The PDK used here is ASAP7 with modified .lib files: the timing, capacitance and power values were changed, while the .lef, .gds and wire RC files are unchanged. All results below are for the modified .lib, and differ from what the original PDK gives.

==> src/rtl/lsu_ctrl_pkg.sv <==
// ============================================================================
//  lsu_ctrl_pkg
//  Shared encodings for the load/store sequencer: access sizes, FSM states
//  and the alignment check used when LSU_MISALIGN_TRAP_EN is defined.
//  Revision: 1.0 - initial release
// ============================================================================
`default_nettype none

package lsu_ctrl_pkg;

   // Access size encodings as presented on i_size
   localparam logic [1:0] LSU_SIZE_B = 2'b00;
   localparam logic [1:0] LSU_SIZE_H = 2'b01;
   localparam logic [1:0] LSU_SIZE_W = 2'b10;
   localparam logic [1:0] LSU_SIZE_R = 2'b11;

   // Sequencer states
   typedef enum logic [2:0] {
      LSU_ST_IDLE       = 3'd0,
      LSU_ST_ISSUE      = 3'd1,
      LSU_ST_RESP       = 3'd2,
      LSU_ST_FENCE      = 3'd3,
      LSU_ST_FENCE_HOLD = 3'd4,
      LSU_ST_FENCE_WAIT = 3'd5
   } lsu_state_e;

   // True when the access cannot be served as a single naturally aligned
   // word-port access; the reserved size is always treated as offending.
   function automatic logic lsu_is_misaligned(input logic [1:0] size,
                                              input logic [1:0] a);
      logic bad;
      bad = 1'b0;
      case (size)
         LSU_SIZE_B: bad = 1'b0;
         LSU_SIZE_H: bad = a[0];
         LSU_SIZE_W: bad = (a != 2'b00);
         default:    bad = 1'b1;
      endcase
      return bad;
   endfunction

endpackage

`default_nettype wire

==> src/rtl/lsu_ctrl_align.sv <==
// ============================================================================
//  lsu_align
//  Purely combinational lane mapper: turns (size, low address bits) into byte
//  enables, replicates store data across lanes and extracts / extends the
//  addressed lane of the read data. Reserved size maps like a word and a
//  half access only looks at a[1]; offending bits are simply ignored here.
//  Revision: 1.0 - initial release
// ============================================================================
`default_nettype none

module lsu_align
   import lsu_ctrl_pkg::*;
(
   input  logic [1:0]  size_i,
   input  logic [1:0]  addr_lo_i,
   input  logic        unsigned_i,
   input  logic [31:0] wdata_i,
   input  logic [31:0] rdata_i,
   output logic [3:0]  ben_o,
   output logic [31:0] wdata_o,
   output logic [31:0] rdata_o
);

   logic [7:0]  w_byte;
   logic [15:0] w_half;

   // Select the addressed byte and halfword lanes of the read data
   always_comb begin
      w_byte = rdata_i[7:0];
      case (addr_lo_i)
         2'd0:    w_byte = rdata_i[7:0];
         2'd1:    w_byte = rdata_i[15:8];
         2'd2:    w_byte = rdata_i[23:16];
         default: w_byte = rdata_i[31:24];
      endcase
      w_half = addr_lo_i[1] ? rdata_i[31:16] : rdata_i[15:0];
   end

   // Byte enables, lane-replicated store data and extended load data
   always_comb begin
      ben_o   = 4'b1111;
      wdata_o = wdata_i;
      rdata_o = rdata_i;
      case (size_i)
         LSU_SIZE_B: begin
            ben_o   = 4'b0001 << addr_lo_i;
            wdata_o = {4{wdata_i[7:0]}};
            rdata_o = unsigned_i ? {24'h0, w_byte} : {{24{w_byte[7]}}, w_byte};
         end
         LSU_SIZE_H: begin
            ben_o   = addr_lo_i[1] ? 4'b1100 : 4'b0011;
            wdata_o = {2{wdata_i[15:0]}};
            rdata_o = unsigned_i ? {16'h0, w_half} : {{16{w_half[15]}}, w_half};
         end
         default: begin
            ben_o   = 4'b1111;
            wdata_o = wdata_i;
            rdata_o = rdata_i;
         end
      endcase
   end

endmodule

`default_nettype wire

==> src/rtl/lsu_ctrl.sv <==
// ============================================================================
//  lsu_ctrl
//  Load/store sequencer between execute and the main_mem data port. Takes one
//  load, store or fence.i at a time, stalls on memory ready, returns extended
//  load data one cycle after the read strobe and sequences the dirty-line
//  flush for fence.i.
//  Optional feature macro: LSU_MISALIGN_TRAP_EN (adds o_misaligned and turns
//  misaligned / reserved-size accesses into strobe-less completions).
//  Revision: 1.0 - initial release
// ============================================================================
`default_nettype none

module lsu_ctrl
   import lsu_ctrl_pkg::*;
#(
   parameter int MEM_AW = 14
)(
   input  logic              i_clk,
   input  logic              i_rst,
   input  logic              i_req,
   input  logic              i_we,
   input  logic [1:0]        i_size,
   input  logic              i_unsigned,
   input  logic [31:0]       i_addr,
   input  logic [31:0]       i_wdata,
   input  logic              i_fence,
   output logic              o_accept,
   output logic              o_busy,
   output logic              o_done,
   output logic [31:0]       o_rdata,
`ifdef LSU_MISALIGN_TRAP_EN
   output logic              o_misaligned,
`endif
   output logic              o_dm_ren,
   output logic              o_dm_wen,
   output logic [3:0]        o_dm_ben,
   output logic [MEM_AW-1:0] o_dm_addr,
   output logic [31:0]       o_dm_wdata,
   input  logic [31:0]       i_dm_rdata,
   output logic              o_fence_i,
   input  logic              i_mem_ready
);

   lsu_state_e          state_q, state_d;
   logic                we_q;
   logic [1:0]          size_q;
   logic                unsigned_q;
   logic [MEM_AW+1:0]   addr_q;
   logic [31:0]         wdata_q;
   logic [31:0]         rdata_q;

   logic                w_take_req;
   logic                w_ren, w_wen, w_done, w_fence, w_accept;
   logic                w_mis;
   logic                w_load_done;
   logic [3:0]          w_ben;
   logic [31:0]         w_lane_wdata;
   logic [31:0]         w_ext_rdata;

   // Address bits above the data port are deliberately dropped
   logic                w_unused_addr_hi;
   assign w_unused_addr_hi = ^i_addr[31:MEM_AW+2];

`ifdef LSU_MISALIGN_TRAP_EN
   assign w_mis = lsu_is_misaligned(size_q, addr_q[1:0]);
`else
   assign w_mis = 1'b0;
`endif

   lsu_align u_align (
      .size_i     (size_q),
      .addr_lo_i  (addr_q[1:0]),
      .unsigned_i (unsigned_q),
      .wdata_i    (wdata_q),
      .rdata_i    (i_dm_rdata),
      .ben_o      (w_ben),
      .wdata_o    (w_lane_wdata),
      .rdata_o    (w_ext_rdata)
   );

   // State register and request capture; load data is kept until the next load
   always_ff @(posedge i_clk) begin
      if (i_rst) begin
         state_q    <= LSU_ST_IDLE;
         we_q       <= 1'b0;
         size_q     <= LSU_SIZE_B;
         unsigned_q <= 1'b0;
         addr_q     <= '0;
         wdata_q    <= '0;
         rdata_q    <= '0;
      end else begin
         state_q <= state_d;
         if (w_take_req) begin
            we_q       <= i_we;
            size_q     <= i_size;
            unsigned_q <= i_unsigned;
            addr_q     <= i_addr[MEM_AW+1:0];
            wdata_q    <= i_wdata;
         end
         if (w_load_done) begin
            rdata_q <= w_ext_rdata;
         end
      end
   end

   // Next-state and strobe decode; everything is suppressed while in reset
   always_comb begin
      state_d    = state_q;
      w_take_req = 1'b0;
      w_accept   = 1'b0;
      w_ren      = 1'b0;
      w_wen      = 1'b0;
      w_done     = 1'b0;
      w_fence    = 1'b0;
      case (state_q)
         LSU_ST_IDLE: begin
            w_accept = i_fence | i_req;
            if (i_fence) begin
               state_d = LSU_ST_FENCE;
            end else if (i_req) begin
               w_take_req = 1'b1;
               state_d    = LSU_ST_ISSUE;
            end
         end
         LSU_ST_ISSUE: begin
            if (w_mis) begin
               state_d = LSU_ST_RESP;
            end else if (i_mem_ready) begin
               w_ren   = ~we_q;
               w_wen   = we_q;
               state_d = LSU_ST_RESP;
            end
         end
         LSU_ST_RESP: begin
            w_done  = 1'b1;
            state_d = LSU_ST_IDLE;
         end
         LSU_ST_FENCE: begin
            w_fence = 1'b1;
            state_d = LSU_ST_FENCE_HOLD;
         end
         LSU_ST_FENCE_HOLD: begin
            // Memory ready still reflects the pre-flush state here
            state_d = LSU_ST_FENCE_WAIT;
         end
         LSU_ST_FENCE_WAIT: begin
            if (i_mem_ready) begin
               w_done  = 1'b1;
               state_d = LSU_ST_IDLE;
            end
         end
         default: begin
            state_d = LSU_ST_IDLE;
         end
      endcase
      if (i_rst) begin
         w_take_req = 1'b0;
         w_accept   = 1'b0;
         w_ren      = 1'b0;
         w_wen      = 1'b0;
         w_done     = 1'b0;
         w_fence    = 1'b0;
      end
   end

   // Load data becomes visible in the completion cycle and is then held
   assign w_load_done = w_done && (state_q == LSU_ST_RESP) && !we_q && !w_mis;

   assign o_accept   = w_accept;
   assign o_busy     = (state_q != LSU_ST_IDLE);
   assign o_done     = w_done;
   assign o_rdata    = w_load_done ? w_ext_rdata : rdata_q;
   assign o_dm_ren   = w_ren;
   assign o_dm_wen   = w_wen;
   assign o_dm_ben   = (w_ren | w_wen) ? w_ben : 4'b0000;
   assign o_dm_addr  = (w_ren | w_wen) ? addr_q[MEM_AW+1:2] : '0;
   assign o_dm_wdata = w_wen ? w_lane_wdata : 32'h0;
   assign o_fence_i  = w_fence;

`ifdef LSU_MISALIGN_TRAP_EN
   assign o_misaligned = w_done && (state_q == LSU_ST_RESP) && w_mis;
`endif

endmodule

`default_nettype wire

==> config.mk <==
export PLATFORM = asap7
export DESIGN_NAME = lsu_ctrl
export DESIGN_NICKNAME = d
export VERILOG_FILES = /design/src/rtl/lsu_ctrl_pkg.sv /design/src/rtl/lsu_ctrl_align.sv /design/src/rtl/lsu_ctrl.sv
export SDC_FILE = /design/constraint.sdc
export NUM_CORES = 1
export LEC_CHECK = 0
export BUFFER_PORTS_ARGS = -buffer_cell BUFx2_ASAP7_75t_R
export CAP_MARGIN = 0
export CORE_MARGIN = 1
export CORE_UTILIZATION = 53
export CORNER = TC
export DETAILED_ROUTE_END_ITERATION = 16
export GPL_TIMING_DRIVEN = 0
export PLACE_DENSITY_LB_ADDON = 0.2
export SYNTH_ARGS = -nofsm -noshare
export SYNTH_HDL_FRONTEND = slang
export SYNTH_SLANG_ARGS = --single-unit
export TC_NLDM_LIB_FILES = /design/modified/asap7sc7p5t_AO_RVT_TT_nldm_211120.lib /design/modified/asap7sc7p5t_INVBUF_RVT_TT_nldm_220122.lib /design/modified/asap7sc7p5t_OA_RVT_TT_nldm_211120.lib /design/modified/asap7sc7p5t_SIMPLE_RVT_TT_nldm_211120.lib /design/modified/asap7sc7p5t_SEQ_RVT_TT_nldm_220123.lib
export TNS_END_PERCENT = 5
==> constraint.sdc <==
# times in ps, capacitances in fF
create_clock -name i_clk -period 840 [get_ports i_clk]
set_input_delay 168 -clock i_clk [delete_from_list [all_inputs] [get_ports i_clk]]
set_output_delay 168 -clock i_clk [all_outputs]
set_load 5 [all_outputs]
==> asap7_excerpts/config.mk <==
# From asap7/config.mk (excerpt)
# The design's config.mk overrides what is set with ?=.
export DONT_USE_CELLS          = *x1p*_ASAP7* *xp*_ASAP7*
export DONT_USE_CELLS          += SDF* ICG*
export MIN_ROUTING_LAYER       ?= M2
export MIN_CLK_ROUTING_LAYER   ?= M4
export MAX_ROUTING_LAYER       ?= M7
==> asap7_excerpts/tech.lef <==
# From asap7/lef/asap7_tech_1x_201209.lef (excerpt)
LAYER M1
  TYPE ROUTING ;
  DIRECTION VERTICAL ;
  PITCH 0.036 ;
  WIDTH 0.018 ;
END M1
LAYER M2
  TYPE ROUTING ;
  DIRECTION HORIZONTAL ;
  WIDTH 0.018 ;
  PITCH 0.045 0.036 ;
END M2
LAYER M3
  TYPE ROUTING ;
  DIRECTION VERTICAL ;
  PITCH 0.036 ;
  WIDTH 0.018 ;
END M3
LAYER M4
  TYPE ROUTING ;
  DIRECTION HORIZONTAL ;
  PITCH 0.048 ;
  WIDTH 0.024 ;
END M4
LAYER M5
  TYPE ROUTING ;
  DIRECTION VERTICAL ;
  PITCH 0.048 ;
  WIDTH 0.024 ;
END M5
LAYER M6
  TYPE ROUTING ;
  DIRECTION HORIZONTAL ;
  PITCH 0.064 ;
  WIDTH 0.032 ;
END M6
LAYER M7
  TYPE ROUTING ;
  DIRECTION VERTICAL ;
  PITCH 0.064 ;
  WIDTH 0.032 ;
  TYPE ROUTING ;
  DIRECTION VERTICAL ;
END M7
# From asap7/lef/asap7sc7p5t_28_R_1x_220121a.lef (excerpt)
SITE asap7sc7p5t
  CLASS CORE ;
  SIZE 0.054 BY 0.270 ;
END asap7sc7p5t
==> asap7_excerpts/setRC.tcl <==
# From asap7/setRC.tcl (excerpt)
# kohm/um and fF/um, for estimates until the routed wires are extracted.
set_layer_rc -layer M2 -resistance 4.62311E-02 -capacitance 1.84542E-01
set_layer_rc -layer M3 -resistance 3.63251E-02 -capacitance 1.53955E-01
set_layer_rc -layer M4 -resistance 2.03083E-02 -capacitance 1.89434E-01
set_layer_rc -layer M5 -resistance 1.93005E-02 -capacitance 1.71593E-01
set_layer_rc -layer M6 -resistance 1.18619E-02 -capacitance 1.76146E-01
set_layer_rc -layer M7 -resistance 1.25311E-02 -capacitance 1.47030E-01
set_wire_rc -signal -resistance 3.23151E-02 -capacitance 1.73323E-01
set_wire_rc -clock -resistance 5.13971E-02 -capacitance 1.44549E-01
==> asap7_excerpts/modified/cells.lib <==
/* modified .lib: these are not the original PDK's values */
/* Excerpt of the modified library that the flow read. It holds, for a selection of cell families,
   the type with the most instances after synthesis of run 1. Some cells of the worst setup path
   after synthesis of run 1 are included. Some of that path's arcs have their delay table, with only
   the index points near the path's slews and loads. Of an arc's conditions, only those that set its
   delay on the path are kept. Further tables are examples, with their first few index points only.
   All files have the units and conditions of the first. Everything else is left out. */
/* /design/modified/asap7sc7p5t_AO_RVT_TT_nldm_211120.lib (modified) */
library (asap7sc7p5t_AO_RVT_TT_nldm_211120) {
  delay_model : table_lookup;
  capacitive_load_unit (1,ff);
  leakage_power_unit : "1pW";
  time_unit : "1ps";
  voltage_unit : "1V";
  nom_voltage : 0.7;
  lu_table_template (delay_template_7x7_x1) {
    variable_1 : input_net_transition;
    variable_2 : total_output_net_capacitance;
  }
  cell (AO31x2_ASAP7_75t_R) {
    area : 0.23328;
    leakage_power () {
      value : 273.164;
    }
    pin (Y) {
      direction : output;
      function : "(A1 * A2 * A3) + (B)";
      max_capacitance : 92.16;
      timing () {
        related_pin : "A1";
        timing_sense : positive_unate;
        timing_type : combinational;
        cell_rise (delay_template_7x7_x1) {
          index_1 ("5, 10, 20");
          index_2 ("1.44, 2.88, 5.76");
          values ( \
            "29.8346, 35.158, 44.3815", \
            "31.7875, 37.1, 46.3231", \
            "36.134, 41.4407, 50.6513" \
          );
        }
      }
    }
    pin (A1) {
      direction : input;
      capacitance : 0.941426;
    }
    pin (A2) {
      direction : input;
      capacitance : 0.876299;
    }
    pin (A3) {
      direction : input;
      capacitance : 0.867553;
    }
    pin (B) {
      direction : input;
      capacitance : 0.775009;
    }
  }
}
/* /design/modified/asap7sc7p5t_INVBUF_RVT_TT_nldm_220122.lib (modified) */
library (asap7sc7p5t_INVBUF_RVT_TT_nldm_211120) {
  lu_table_template (delay_template_7x7_x1) {
    variable_1 : input_net_transition;
    variable_2 : total_output_net_capacitance;
  }
  cell (BUFx12f_ASAP7_75t_R) {
    area : 0.26244;
    pin (Y) {
      direction : output;
      function : "A";
      max_capacitance : 368.64;
      timing () {
        related_pin : "A";
        timing_sense : positive_unate;
        timing_type : combinational;
        cell_fall (delay_template_7x7_x1) {
          index_1 ("20, 40");
          index_2 ("5.76, 11.52");
          values ( \
            "35.2447, 39.0885", \
            "44.9697, 48.9406" \
          );
        }
      }
    }
    pin (A) {
      direction : input;
      capacitance : 1.78059;
    }
  }
  cell (BUFx2_ASAP7_75t_R) {
    area : 0.0729;
    leakage_power () {
      value : 175.99;
    }
    pin (Y) {
      direction : output;
      function : "A";
      max_capacitance : 92.16;
    }
    pin (A) {
      direction : input;
      capacitance : 0.406052;
    }
  }
  cell (INVx1_ASAP7_75t_R) {
    area : 0.04374;
    leakage_power () {
      value : 38.3691;
    }
    pin (Y) {
      direction : output;
      function : "!A";
      max_capacitance : 46.08;
    }
    pin (A) {
      direction : input;
      capacitance : 0.489743;
    }
  }
  cell (INVx8_ASAP7_75t_R) {
    area : 0.1458;
    pin (Y) {
      direction : output;
      function : "!A";
      max_capacitance : 368.64;
      timing () {
        related_pin : "A";
        timing_sense : negative_unate;
        timing_type : combinational;
        cell_rise (delay_template_7x7_x1) {
          index_1 ("10, 20");
          index_2 ("5.76, 11.52");
          values ( \
            "14.0203, 18.8466", \
            "18.4469, 24.6873" \
          );
        }
      }
    }
    pin (A) {
      direction : input;
      capacitance : 3.64235;
    }
  }
}
/* /design/modified/asap7sc7p5t_OA_RVT_TT_nldm_211120.lib (modified) */
library (asap7sc7p5t_OA_RVT_TT_nldm_211120) {
  lu_table_template (delay_template_7x7_x1) {
    variable_1 : input_net_transition;
    variable_2 : total_output_net_capacitance;
  }
  power_lut_template (power_template_7x7_x1) {
    variable_1 : input_transition_time;
    variable_2 : total_output_net_capacitance;
  }
  cell (OA211x2_ASAP7_75t_R) {
    area : 0.11664;
    leakage_power () {
      value : 141.017;
    }
    pin (Y) {
      direction : output;
      function : "(A1 * B * C) + (A2 * B * C)";
      max_capacitance : 92.16;
      timing () {
        related_pin : "B";
        timing_sense : positive_unate;
        timing_type : combinational;
        when : "(A1 * !A2 * C)";
        cell_rise (delay_template_7x7_x1) {
          index_1 ("10, 20, 40");
          index_2 ("1.44, 2.88, 5.76");
          values ( \
            "40.8314, 46.8373, 56.8748", \
            "44.2995, 50.3025, 60.3301", \
            "51.149, 57.0414, 67.1262" \
          );
        }
      }
      internal_power () {
        related_pin : "C";
        when : "(!A1 * A2 * B)";
        rise_power (power_template_7x7_x1) {
          index_1 ("5, 10, 20");
          index_2 ("1.44, 2.88, 5.76");
          values ( \
            "0.16603, 0.171484, 0.178452", \
            "0.164291, 0.169868, 0.177314", \
            "0.163053, 0.168202, 0.1752" \
          );
        }
      }
    }
    pin (A1) {
      direction : input;
      capacitance : 0.390474;
    }
    pin (A2) {
      direction : input;
      capacitance : 0.413526;
    }
    pin (B) {
      direction : input;
      capacitance : 0.31505;
    }
    pin (C) {
      direction : input;
      capacitance : 0.323563;
    }
  }
}
/* /design/modified/asap7sc7p5t_SIMPLE_RVT_TT_nldm_211120.lib (modified) */
library (asap7sc7p5t_SIMPLE_RVT_TT_nldm_211120) {
  lu_table_template (delay_template_7x7_x1) {
    variable_1 : input_net_transition;
    variable_2 : total_output_net_capacitance;
  }
  power_lut_template (power_template_7x7_x1) {
    variable_1 : input_transition_time;
    variable_2 : total_output_net_capacitance;
  }
  cell (AND2x2_ASAP7_75t_R) {
    area : 0.08748;
    leakage_power () {
      value : 100.357;
    }
    pin (Y) {
      direction : output;
      function : "(A * B)";
      max_capacitance : 92.16;
      timing () {
        related_pin : "A";
        timing_sense : positive_unate;
        timing_type : combinational;
        cell_rise (delay_template_7x7_x1) {
          index_1 ("5, 10, 20");
          index_2 ("1.44, 2.88, 5.76");
          values ( \
            "24.7232, 29.2821, 37.2029", \
            "26.2643, 30.8095, 38.7608", \
            "29.2015, 33.7389, 41.6698" \
          );
        }
      }
    }
    pin (A) {
      direction : input;
      capacitance : 0.488159;
    }
    pin (B) {
      direction : input;
      capacitance : 0.531585;
    }
  }
  cell (NAND2x1_ASAP7_75t_R) {
    area : 0.08748;
    leakage_power () {
      value : 59.3031;
    }
    pin (Y) {
      direction : output;
      function : "(!A) + (!B)";
      max_capacitance : 46.08;
      timing () {
        related_pin : "A";
        timing_sense : negative_unate;
        timing_type : combinational;
        cell_rise (delay_template_7x7_x1) {
          index_1 ("5, 10, 20");
          index_2 ("0.72, 1.44, 2.88");
          values ( \
            "17.8486, 22.947, 32.8912", \
            "20.7991, 26.0649, 35.9759", \
            "27.0912, 32.2577, 42.2915" \
          );
        }
      }
      internal_power () {
        related_pin : "B";
        rise_power (power_template_7x7_x1) {
          index_1 ("5, 10, 20");
          index_2 ("0.72, 1.44");
          values ( \
            "0.269514, 0.280235", \
            "0.258911, 0.267311", \
            "0.248422, 0.254813" \
          );
        }
      }
    }
    pin (A) {
      direction : input;
      capacitance : 0.663423;
    }
    pin (B) {
      direction : input;
      capacitance : 0.663522;
    }
  }
  cell (NOR2x1_ASAP7_75t_R) {
    area : 0.08748;
    leakage_power () {
      value : 52.5202;
    }
    pin (Y) {
      direction : output;
      function : "(!A * !B)";
      max_capacitance : 46.08;
      timing () {
        related_pin : "A";
        timing_sense : negative_unate;
        timing_type : combinational;
        cell_rise (delay_template_7x7_x1) {
          index_1 ("5, 10");
          index_2 ("0.72, 1.44");
          values ( \
            "13.3894, 17.437", \
            "15.5586, 19.6382" \
          );
        }
      }
    }
    pin (A) {
      direction : input;
      capacitance : 1.00136;
    }
    pin (B) {
      direction : input;
      capacitance : 1.01718;
    }
  }
  cell (OR2x2_ASAP7_75t_R) {
    area : 0.08748;
    leakage_power () {
      value : 184.729;
    }
    pin (Y) {
      direction : output;
      function : "(A) + (B)";
      max_capacitance : 92.16;
      timing () {
        related_pin : "B";
        timing_sense : positive_unate;
        timing_type : combinational;
        cell_fall (delay_template_7x7_x1) {
          index_1 ("20, 40, 80");
          index_2 ("1.44, 2.88, 5.76");
          values ( \
            "50.2719, 56.5728, 67.0594", \
            "61.2096, 67.6051, 78.145", \
            "76.6452, 83.3262, 94.199" \
          );
        }
      }
    }
    pin (A) {
      direction : input;
      capacitance : 0.476314;
    }
    pin (B) {
      direction : input;
      capacitance : 0.489518;
    }
  }
}
/* /design/modified/asap7sc7p5t_SEQ_RVT_TT_nldm_220123.lib (modified) */
library (asap7sc7p5t_SEQ_RVT_TT_nldm_220123) {
  lu_table_template (delay_template_7x7) {
    variable_1 : input_net_transition;
    variable_2 : total_output_net_capacitance;
  }
  power_lut_template (passive_power_template_7x1) {
    variable_1 : input_transition_time;
  }
  cell (DFFHQNx1_ASAP7_75t_R) {
    area : 0.2916;
    leakage_power () {
      value : 186.087;
    }
    pin (QN) {
      direction : output;
      function : "IQN";
      max_capacitance : 46.08;
      timing () {
        related_pin : "CLK";
        timing_sense : non_unate;
        timing_type : rising_edge;
        cell_rise (delay_template_7x7) {
          index_1 ("5, 10, 20");
          index_2 ("0.72, 1.44, 2.88");
          values ( \
            "50.6364, 55.8992, 64.4705", \
            "52.5002, 57.7689, 66.342", \
            "56.0192, 61.2894, 69.8615" \
          );
        }
      }
    }
    pin (CLK) {
      direction : input;
      capacitance : 0.318073;
      internal_power () {
        when : "(!D * !QN)";
        fall_power (passive_power_template_7x1) {
          index_1 ("5, 10, 20");
          values ( \
            "0.786157, 0.781455, 0.773373" \
          );
        }
      }
    }
    pin (D) {
      direction : input;
      capacitance : 0.374411;
    }
    ff (IQN,IQNN) {
      clocked_on : "CLK";
      next_state : "!D";
    }
  }
}
# results with the modified .lib
== The excerpt's cells in the synthesized netlist of run 1 ==
{| class="wikitable"
|+ Instances and area
! cell !! number !! area (sq um)
|-
| BUFx2 || 122 || 8.894
|-
| OA211x2 || 104 || 12.131
|-
| NAND2x1 || 102 || 8.923
|-
| DFFHQNx1 || 87 || 25.369
|-
| AND2x2 || 35 || 3.062
|-
| INVx1 || 20 || 0.875
|-
| NOR2x1 || 16 || 1.400
|-
| AO31x2 || 11 || 2.566
|-
| OR2x2 || 9 || 0.787
|-
| BUFx12f || 2 || 0.525
|-
| INVx8 || 1 || 0.146
|-
| other types (19) || 138 || 17.190
|-
| all cells || 647 || 81.867
|}

== Cell delays on the worst setup path before layout of run 1 ==
No wires, ideal clock.

* Path kind: input -> output
* Arrival at the input port: 168.0 ps

{| class="wikitable"
|+ Arc by arc
! cell !! pins !! transitions !! input slew (ps) !! fanout !! load (fF) !! arc delay (ps) !! output arrival (ps)
|-
| BUFx3 || A->Y || fall->fall || 0.0 || 5 || 2.44 || 26.9 || 194.9
|-
| OR5x1 || D->Y || fall->fall || 16.9 || 1 || 0.91 || 89.1 || 284.0
|-
| BUFx6f || A->Y || fall->fall || 32.6 || 10 || 7.35 || 46.3 || 330.3
|-
| OR2x2 || B->Y || fall->fall || 22.4 || 1 || 1.78 || 53.0 || 383.3
|-
| BUFx12f || A->Y || fall->fall || 23.2 || 9 || 9.63 || 39.4 || 422.7
|-
| INVx8 || A->Y || fall->rise || 18.4 || 7 || 4.27 || 16.2 || 438.9
|-
| BUFx12f || A->Y || rise->rise || 17.1 || 10 || 9.57 || 34.1 || 473.0
|-
| OA211x2 || B->Y || rise->rise || 20.4 || 1 || 0.91 || 42.3 || 515.3
|-
| BUFx6f || A->Y || rise->rise || 18.9 || 1 || 5.00 || 34.4 || 549.7
|}

* Arrival time: 549.7 ps
* Required time: 672.0 ps
* Slack: 122.3 ps

# results with the modified .lib
==> results.ini, run 1 <==
[critical_path]
worstReg2RegStart=state_q[0]
endpoint_kind=output pin
worstSetupPathType=reg -> out
crit_fanout=10
worst_setup_path_start_kind=register
cp.required_ps=672
cp.arrival_ps=635
reg2reg_depth=8
r2r_end=size_q[1]
regToRegSetupSlack_ps=366

[synth]
yosys_warnings=1
netlist_instances=647
async_reset_ff_share_pct=0
synthDistinctLibCells=30
postSynthAreaPerCell_um2=0.1265
syn_nets=752
yosysSeqAreaShare_pct=30.99
ys_dominant_reg_cell=DFFHQNx1
synth.cell_area_um2=81.87
ys_ff_latch=87

[power]
p_leak_nw=104.9
vdd_drop_max_v=0.001270
power_density_nw_per_um2=3787
total_power_mw=0.3759

[final_layout]
drive_above_1_share_pct=66.47
finalNetCount=938
fin_util_pct=66.07
instances_no_fill=928
synthToLayoutAreaGrowth_pct=21.25
num_antenna_cells=0
design_area_um2=99.26

[route]
drtIter0Drc=165
post_drt_wl_per_cell_um=2.143
drc_errors=0
vias=6737
ant_nets=0
wl_um=1989
dr.pass1.iters=3
viasPerCell=7.260

[floorplanning]
rows=45
die_x_um=14.43
coreArea_um2=150.2
die_h_um=14.43
start_util_pct=54.49
dieArea_um2=208.2
ios=193

[sta]
rsz0062_at_grt=no
post-route-min-period_ps=803.4
holdWs_ps=99.44
relSlewSlack_pct=66.47
slew_viol_final=0
fin_skew_ps=5.919
fmax_ghz=1.245
worstMarginPinSlew_ps=107.3
period_share_pct=95.65
setup_viol=0
worst_slack_ps=36.58
setup_tns_ps=0
hold_violations=0

[clock_tree]
cts_tree=done
clk_latency_ps=106
clkTransAtPathRegs_ps=35
clock_path_buffers=2
cts-root-buf=BUFx4
postCtsSetupBuffers=0
clock-sinks=87
cts_resized=0
cts_hold_buf=0
cts_buffers=9
htreeDepth=3

[placement]
finalWeightedCongestion=0.5872
placed_area_um2=97.25
dp_hpwl_um=1571
pre_cts_slack_ps=48.15
io_buffers=175
dp_cells=912

[status]
outcome=finished clean

[min_path]
hold_path_end=rdata_q[5]
holdPathStages=2
min_path_type=reg -> reg
hold_path_startpoint=rdata_q[5]

[grt]
grt_max_degree=15
grtUsageTotal_pct=11.51
grt_pass1_wl_um=3072
grt_pass1_vias=6383
grt-ovfl-total=0

[run]
drv_cap=0

-- critical path, stage by stage (launching register included) --
cell      delay (ps)
DFFHQNx1          86
INVx2             30
OR5x1             90
BUFx6f            49
OR2x2             58
BUFx12f           41
INVx8             18
BUFx6f            35
OA211x2           41
BUFx3             30
BUFx2             44
-- metal layers --
layer  global-route usage [%]  vias up  wire, um  share of wire, %
M6                          0        0         0                 0
M7                          0        -         0                 0
M4                      3.433      117       226                11
M3                      23.35      506       957                48
M2                      24.40     3568       686                34
M1                          -     2544         -                 -
M5                      4.931        2       118               5.9
-- worst max-delay path by stage --
stage	start	endpoint	slack, ps	cells past startpoint
final	state_q[1]	o_dm_wdata[14]	37	10
after global routing	state_q[1]	o_dm_wdata[21]	13	10
after global placement	i_mem_ready	o_dm_wdata[13]	49	11
after detailed placement	i_mem_ready	o_dm_wdata[21]	48	11
after CTS	state_q[1]	o_dm_wdata[21]	36	10
after floorplan	i_rst	o_dm_wdata[23]	122	9
-- Yosys cell counts (5+ instances only) --
| master | n | area, um2 |
|---|---|---|
| NAND2x1 | 102 | 8.923 |
| OA21x2 | 36 | 3.674 |
| AND2x2 | 35 | 3.062 |
| AO31x2 | 11 | 2.566 |
| AO32x1 | 7 | 0.8165 |
| AOI21x1 | 9 | 1.050 |
| NOR2x1 | 16 | 1.400 |
| BUFx2 | 122 | 8.894 |
| BUFx3 | 20 | 1.750 |
| OA211x2 | 104 | 12.13 |
| AOI211x1 | 9 | 1.575 |
| AO22x1 | 8 | 1.050 |
| OA31x2 | 14 | 3.062 |
| INVx1 | 20 | 0.8748 |
| BUFx6f | 5 | 0.7290 |
| OR2x2 | 9 | 0.7873 |
| AO21x1 | 9 | 0.7873 |
| DFFHQNx1 | 87 | 25.37 |
-- logic make-up (layout without fill, tap and decap cells) --
kind of cell    count (synthesis)  after routing  synth area share (%)
flops                          87             87                 30.99
compound gates                213            213                 34.02
buf+inv                       173            364                 16.01
simple gates                  174            174                 18.98
-- registers in the layout, summed over array words and instances, names as in the netlist --
| name | cells |
|---|---|
| rdata_q | 32 |
| wdata_q | 32 |
| addr_q | 16 |
| state_q | 3 |
| size_q | 2 |
| unsigned_q | 1 |
| we_q | 1 |
-- area by class of cell --
type,count,area (um2)
Fill cell,835,50.99
Multi-Input combinational cell,387,43.39
Sequential cell,87,25.37
Timing Repair Buffer,175,12.76
Buffer,149,11.90
Tap cell,90,2.624
Clock buffer,13,1.808
Inverter,24,1.210
Clock inverter,3,0.2041
-- cells in the final DEF, fill, tap and decap left out --
master	synthesis	final
AOI21x1	9	9
INVx2	2	4
BUFx12f	2	2
AO211x2	3	3
NOR2x1	16	16
BUFx4	0	9
BUFx3	20	20
BUFx2	122	298
OR3x1	2	2
AND4x1	3	3
NAND3x2	1	1
AO32x1	7	7
DFFHQNx1	87	87
OR4x1	1	1
NAND2x1	102	102
INVx3	1	1
OR2x2	9	9
OA21x2	36	36
AO21x1	9	9
OA31x2	14	14
AND2x2	35	35
OR5x1	2	2
AO221x1	3	3
INVx8	1	1
INVx1	20	20
BUFx6f	5	5
OA211x2	104	104
AO31x2	11	11
AOI211x1	9	9
INVx4	0	1
BUFx16f	0	2
BUFx8	0	1
AND3x1	3	3
AO22x1	8	8
-- where the power goes --
group	switching (mW)	internal (mW)
registers	0.00427	0.182
clock network	0.0338	0.0607
logic	0.0413	0.0537
total	0.0794	0.296
Power figures use the tool's default switching activity.
==> run 2, diff against run 1 <==
- SYNTH_HIERARCHICAL: not set -> 1
- SYNTH_MINIMUM_KEEP_SIZE: not set -> 0
# results with the modified .lib
==> run 2 against run 1 <==
Effect of this change:
- clock power is 18% lower
- critical path type unchanged
- utilization is 0.52 points lower
- via count is 2.2% lower
==> results.ini, run 2 <==
[min_path]
min_path_type=reg -> reg
holdPathStages=2
hold_path_end=wdata_q[0]
hold_path_startpoint=wdata_q[0]

[final_layout]
num_antenna_cells=0
multiInputGateArea_um2=43.97
final_common_cell=BUFx2
final_cell_mix=240 x BUFx2, 92 x AND2x2, 87 x DFFHQNx1, 86 x OA21x2
finalNetCount=974
synthToLayoutAreaGrowth_pct=21.29
drive_above_1_share_pct=60.82
reg.largest.list=rdata_q (32), wdata_q (32), addr_q (16)
seq_area_um2=25.37
nFillCells=832

[placement]
dp_hpwl_um=1571
finalWeightedCongestion=0.5948
io_buffers=176
pre_cts_slack_ps=86.10

[grt]
grt_max_degree=16
grt-ovfl-total=0
grtUsageTotal_pct=11.31
grt_pass1_vias=6359
grt_pass1_wl_um=3013

[clock_tree]
clock_path_buffers=2
cts-root-buf=BUFx4
cts_resized=0
cts_tree=done
htreeDepth=3
clock-sinks=87
cts_buffers=9
postCtsSetupBuffers=0
clkTransAtPathRegs_ps=36
cts_hold_buf=0
clk_latency_ps=106

[sta]
holdWs_ps=80.78
hold_violations=0
slew_viol_final=0
post-route-min-period_ps=783.0
fmax_ghz=1.277
fin_skew_ps=6.179
worst_slack_ps=57.04
period_share_pct=93.21
setup_viol=0
relSlewSlack_pct=63.56
worstMarginPinSlew_ps=116.6
setup_tns_ps=0
rsz0062_at_grt=no

[synth]
netlist_instances=682
ys_ff_latch=87
yosysTopAreaCellShare_pct=31.52
async_reset_ff_share_pct=0
yosysSeqAreaShare_pct=31.52
ys_dominant_reg_cell=DFFHQNx1
yosys_warnings=33
synth.cell_area_um2=80.48
synthDistinctLibCells=28
post-synth-top-count-cell=AND2x2
yosys.area.top_type=DFFHQNx1
synth_area_leaders=DFFHQNx1 32%, OA21x2 11%, AND2x2 10%
synth_common_cells=92 x AND2x2, 87 x DFFHQNx1, 86 x OA21x2
syn_nets=787
postSynthAreaPerCell_um2=0.1180

[critical_path]
worst_setup_path_start_kind=register
reg2reg_depth=9
cpLargestDelayFamily=buffers and inverters
endpoint_kind=output pin
critPathSlowestCell=NAND2x1
regToRegSetupSlack_ps=332
r2r_end=rdata_q[0]
cp.buffers_inverters=5
cp.arrival_ps=615
max_stage_delay_ps=67
crit_fanout=10
worstReg2RegStart=size_q[0]
worstSetupPathType=reg -> out
cp.required_ps=672
crit_chain=INVx1 > BUFx3 > INVx1 > BUFx3 > NAND2x1 > AOI21x1 > OA22x2 > OA21x2 > BUFx2

[route]
post_drt_wl_per_cell_um=2.003
viasPerCell=6.844
wl_um=1929
drc_errors=0
wl_m3_um=923
drtIter0Drc=125
ant_nets=0
wl_m4_um=208
wl_m2_um=713
vias=6591
dr.pass1.iters=4

[run]
drv_cap=0

[status]
outcome=finished clean

[power]
p_leak_nw=103.8
power_density_nw_per_um2=4005
vdd_drop_max_v=0.001424

[floorplanning]
die_h_um=14.32
dieArea_um2=205.1
rows=45
ios=193
die_x_um=14.32
coreArea_um2=148.9
start_util_pct=54.04

[run 2: changes by cell type in the layout (fill, tap and decap cells not counted), sizes merged, moves of 11 or more]
cell,previous run,this run
AND2,35,92
AO21,9,47
AO31,11,0
BUF,337,291
INV,27,59
NAND2,102,36
OA21,36,86
OA211,104,36
OA22,0,14
OA31,14,0
OAI21,0,52
OR3,2,17
[run 2: routing by layer]
layer / up-vias / track usage, % / share of wire (%)
M5: 0 / 3.806 / 4.4
M1: 2636 / - / -
M6: 0 / 0 / 0
M4: 102 / 4.168 / 11
M3: 415 / 22.37 / 48
M2: 3438 / 24.76 / 37
M7: - / 0 / 0
[run 2: cell type report]
cell class              count  share of cell area [%]
well taps                  90                   2.689
inverters                  54                   2.450
clock inverters             5                  0.4481
clock buffers              10                   1.270
flip-flops and latches     87                   25.99
plain buffers             105                   8.962
repair buffers            176                   13.14
multi-input cells         436                   45.05
[run 2: worst max-delay path by stage]
| stage | endpoint | slack [ps] | from | cells after the start |
|---|---|---|---|---|
| after floorplan | o_rdata[21] | 205 | i_dm_rdata[31] | 7 |
| after detailed placement | o_dm_addr[9] | 86 | i_rst | 7 |
| final | o_rdata[0] | 57 | size_q[0] | 9 |
| after global placement | o_dm_addr[3] | 90 | i_rst | 7 |
| after global routing | o_rdata[2] | 29 | size_q[0] | 9 |
| after CTS | o_rdata[0] | 62 | size_q[0] | 9 |
[run 2: cells by family after synthesis]
logic type | Yosys count | share of synthesized area [%]
buffers and inverters | 159 | 13.84
DFF | 87 | 31.52
and+or+nand+nor | 183 | 20.07
AOI/OAI and AO/OA | 253 | 34.57
[run 2: where the power goes]
group	internal [mW]	switching [mW]	total, mW
Clock	0.0432	0.0344	0.0776
Combinational	0.0681	0.0527	0.121
Sequential	0.187	0.00565	0.192
Total	0.298	0.0928	0.391
[run 2: stage by stage]
| step | power [mW] | instance area [um2] | std cells | util, % |
|---|---|---|---|---|
| finish | 0.3909 | 97.61 | 963 | 65.54 |
| global route | 0.4007 | 97.61 | 963 | 65.54 |
| CTS | 0.3917 | 97.61 | 963 | 65.54 |
| global placement | 0.3193 | 95.94 | 948 | 64.42 |
| detailed placement | 0.3209 | 95.94 | 948 | 64.42 |
| floorplan | 0.2921 | 80.48 | 682 | - |
[run 2: tightest hold or removal path: cells and delay by family, from the launching register on]
kind	cells	cell delay [ps]
compound gates	2	40
flops	1	63
==> run 3, diff against run 2 <==
- CORE_UTILIZATION: 53 -> 40
- CTS_BUF_LIST: not set -> BUFx4_ASAP7_75t_R BUFx8_ASAP7_75t_R
# results with the modified .lib
==> run 3 against run 2 <==
Effect of this change:
- routed wire length up 5.6%
- sequential cell count unchanged
- non-clock buffer count unchanged
- worst hold slack worse by 0.22 ps
- largest power group unchanged
==> results.ini, run 3 (synthesized netlist as in run 2, its figures left out) <==
[sta]
setup_tns_ps=0
hold_violations=0
relSlewSlack_pct=61.84
setup_viol=0
period_share_pct=94.79
rsz0062_at_grt=no
worstMarginPinSlew_ps=122.1
fmax_ghz=1.256
post-route-min-period_ps=796.2
slew_viol_final=0
fin_skew_ps=7.140

[route]
post_drt_wl_per_cell_um=2.083
vias=6530
drc_errors=0
dr.pass1.iters=4
drtIter0Drc=150
wl_um=2037
ant_nets=0
viasPerCell=6.677

[clock_tree]
cts_tree=done
cts_hold_buf=0
clock_path_buffers=2
cts-root-buf=BUFx4
cts_resized=0
postCtsSetupBuffers=0
htreeDepth=3
cts_buffers=9
clk_latency_ps=106
clkTransAtPathRegs_ps=38
clock-sinks=87

[power]
intPower_mw=0.2894
power_density_nw_per_um2=3910
p_leak_nw=103.3
p_sw_mw=0.09303
vdd_drop_max_v=0.0009530
p_seq_share_pct=50.3
comb_power_share_pct=31.6
swShare_pct=24.32
clkPwrFrac_pct=18.1

[grt]
grt_pass1_wl_um=3082
grt_pass1_vias=5989
grtUsageTotal_pct=9.274
grt_max_degree=16
grt-ovfl-total=0

[run]
drv_cap=0

[critical_path]
cp.buffers_inverters=5
reg2reg_depth=9
cp.arrival_ps=628
crit_fanout=10
cp.required_ps=672
r2r_end=rdata_q[0]
regToRegSetupSlack_ps=317
max_stage_delay_ps=67
endpoint_kind=output pin
cpLargestDelayFamily=buffers and inverters
crit_chain=INVx1 > BUFx3 > INVx1 > BUFx3 > NAND2x1 > AOI21x1 > OA22x2 > OA21x2 > BUFx2
worstReg2RegStart=size_q[0]
critPathSlowestCell=NAND2x1
worstSetupPathType=reg -> out
worst_setup_path_start_kind=register

[status]
outcome=finished clean

[final_layout]
finalNetCount=974
num_antenna_cells=0
reg.largest.list=rdata_q (32), wdata_q (32), addr_q (16)
synthToLayoutAreaGrowth_pct=21.58
drive_above_1_share_pct=60.87
final_common_cell=BUFx2
fin_util_pct=49.26
final_cell_mix=240 x BUFx2, 92 x AND2x2, 87 x DFFHQNx1, 86 x OA21x2

[min_path]
hold_path_startpoint=wdata_q[31]
hold_path_end=wdata_q[31]
holdPathStages=2
min_path_type=reg -> reg

[floorplanning]
coreArea_um2=198.6
dieArea_um2=261.9
die_x_um=16.18
rows=52
start_util_pct=40.52
die_h_um=16.18
ios=193

[placement]
io_buffers=176
finalWeightedCongestion=0.5767
dp_hpwl_um=1614

## run 3: worst max-delay path by stage
stage                              start              to  slack (ps)  cells after the start
after floorplan           i_dm_rdata[31]     o_rdata[21]         205                      7
after global placement             i_rst  o_dm_wdata[18]          83                      7
after detailed placement           i_rst  o_dm_wdata[25]          84                      7
after CTS                      size_q[0]      o_rdata[0]          45                      9
after global routing           size_q[0]      o_rdata[0]          10                      9
final                          size_q[0]      o_rdata[0]          44                      9
## run 3: stage by stage
step	cell area [um2]	std cells	total power, mW	setup slack [ps]	hold slack [ps]
2_1_floorplan	80.48	682	0.2921	205.3	79.57
3_3_place_gp	96.34	962	0.3211	82.84	81.05
3_5_place_dp	96.34	962	0.3214	83.56	81.53
4_1_cts	97.85	978	0.3844	45.00	80.70
5_1_grt	97.85	978	0.3938	10.23	83.63
6_report	97.85	978	0.3825	43.81	80.56
## run 3: power by group through the flow
stage               Combinational (mW)  Clock, mW  Sequential [mW]
floorplan                       0.0926          0            0.200
global placement                 0.121          0            0.200
detailed placement               0.121          0            0.200
CTS                              0.121     0.0706            0.193
global route                     0.127     0.0741            0.193
finish                           0.121     0.0691            0.192
## run 3: per-layer routing
metal  wire length (um)  up-vias  track usage, %
M5                  106        0           3.785
M7                    0        -               0
M2                  836     3433           21.63
M6                    0        0               0
M1                    -     2637               -
M3                  890      363           16.71
M4                  202       97           3.541
## run 3: tightest hold or removal path: stages, from the launching register on
cell and delay [ps]:
DFFHQNx1 63, OAI21x1 14, OA21x2 25
## run 3: final cells by class
type                    count  area (um2)
fillers                  1176       100.8
multi-input cells         436       43.97
flip-flops and latches     87       25.37
repair buffers            176       12.83
plain buffers             105       8.748
well taps                 104       3.033
inverters                  54       2.391
clock buffers              10       1.021
clock inverters             6      0.4811
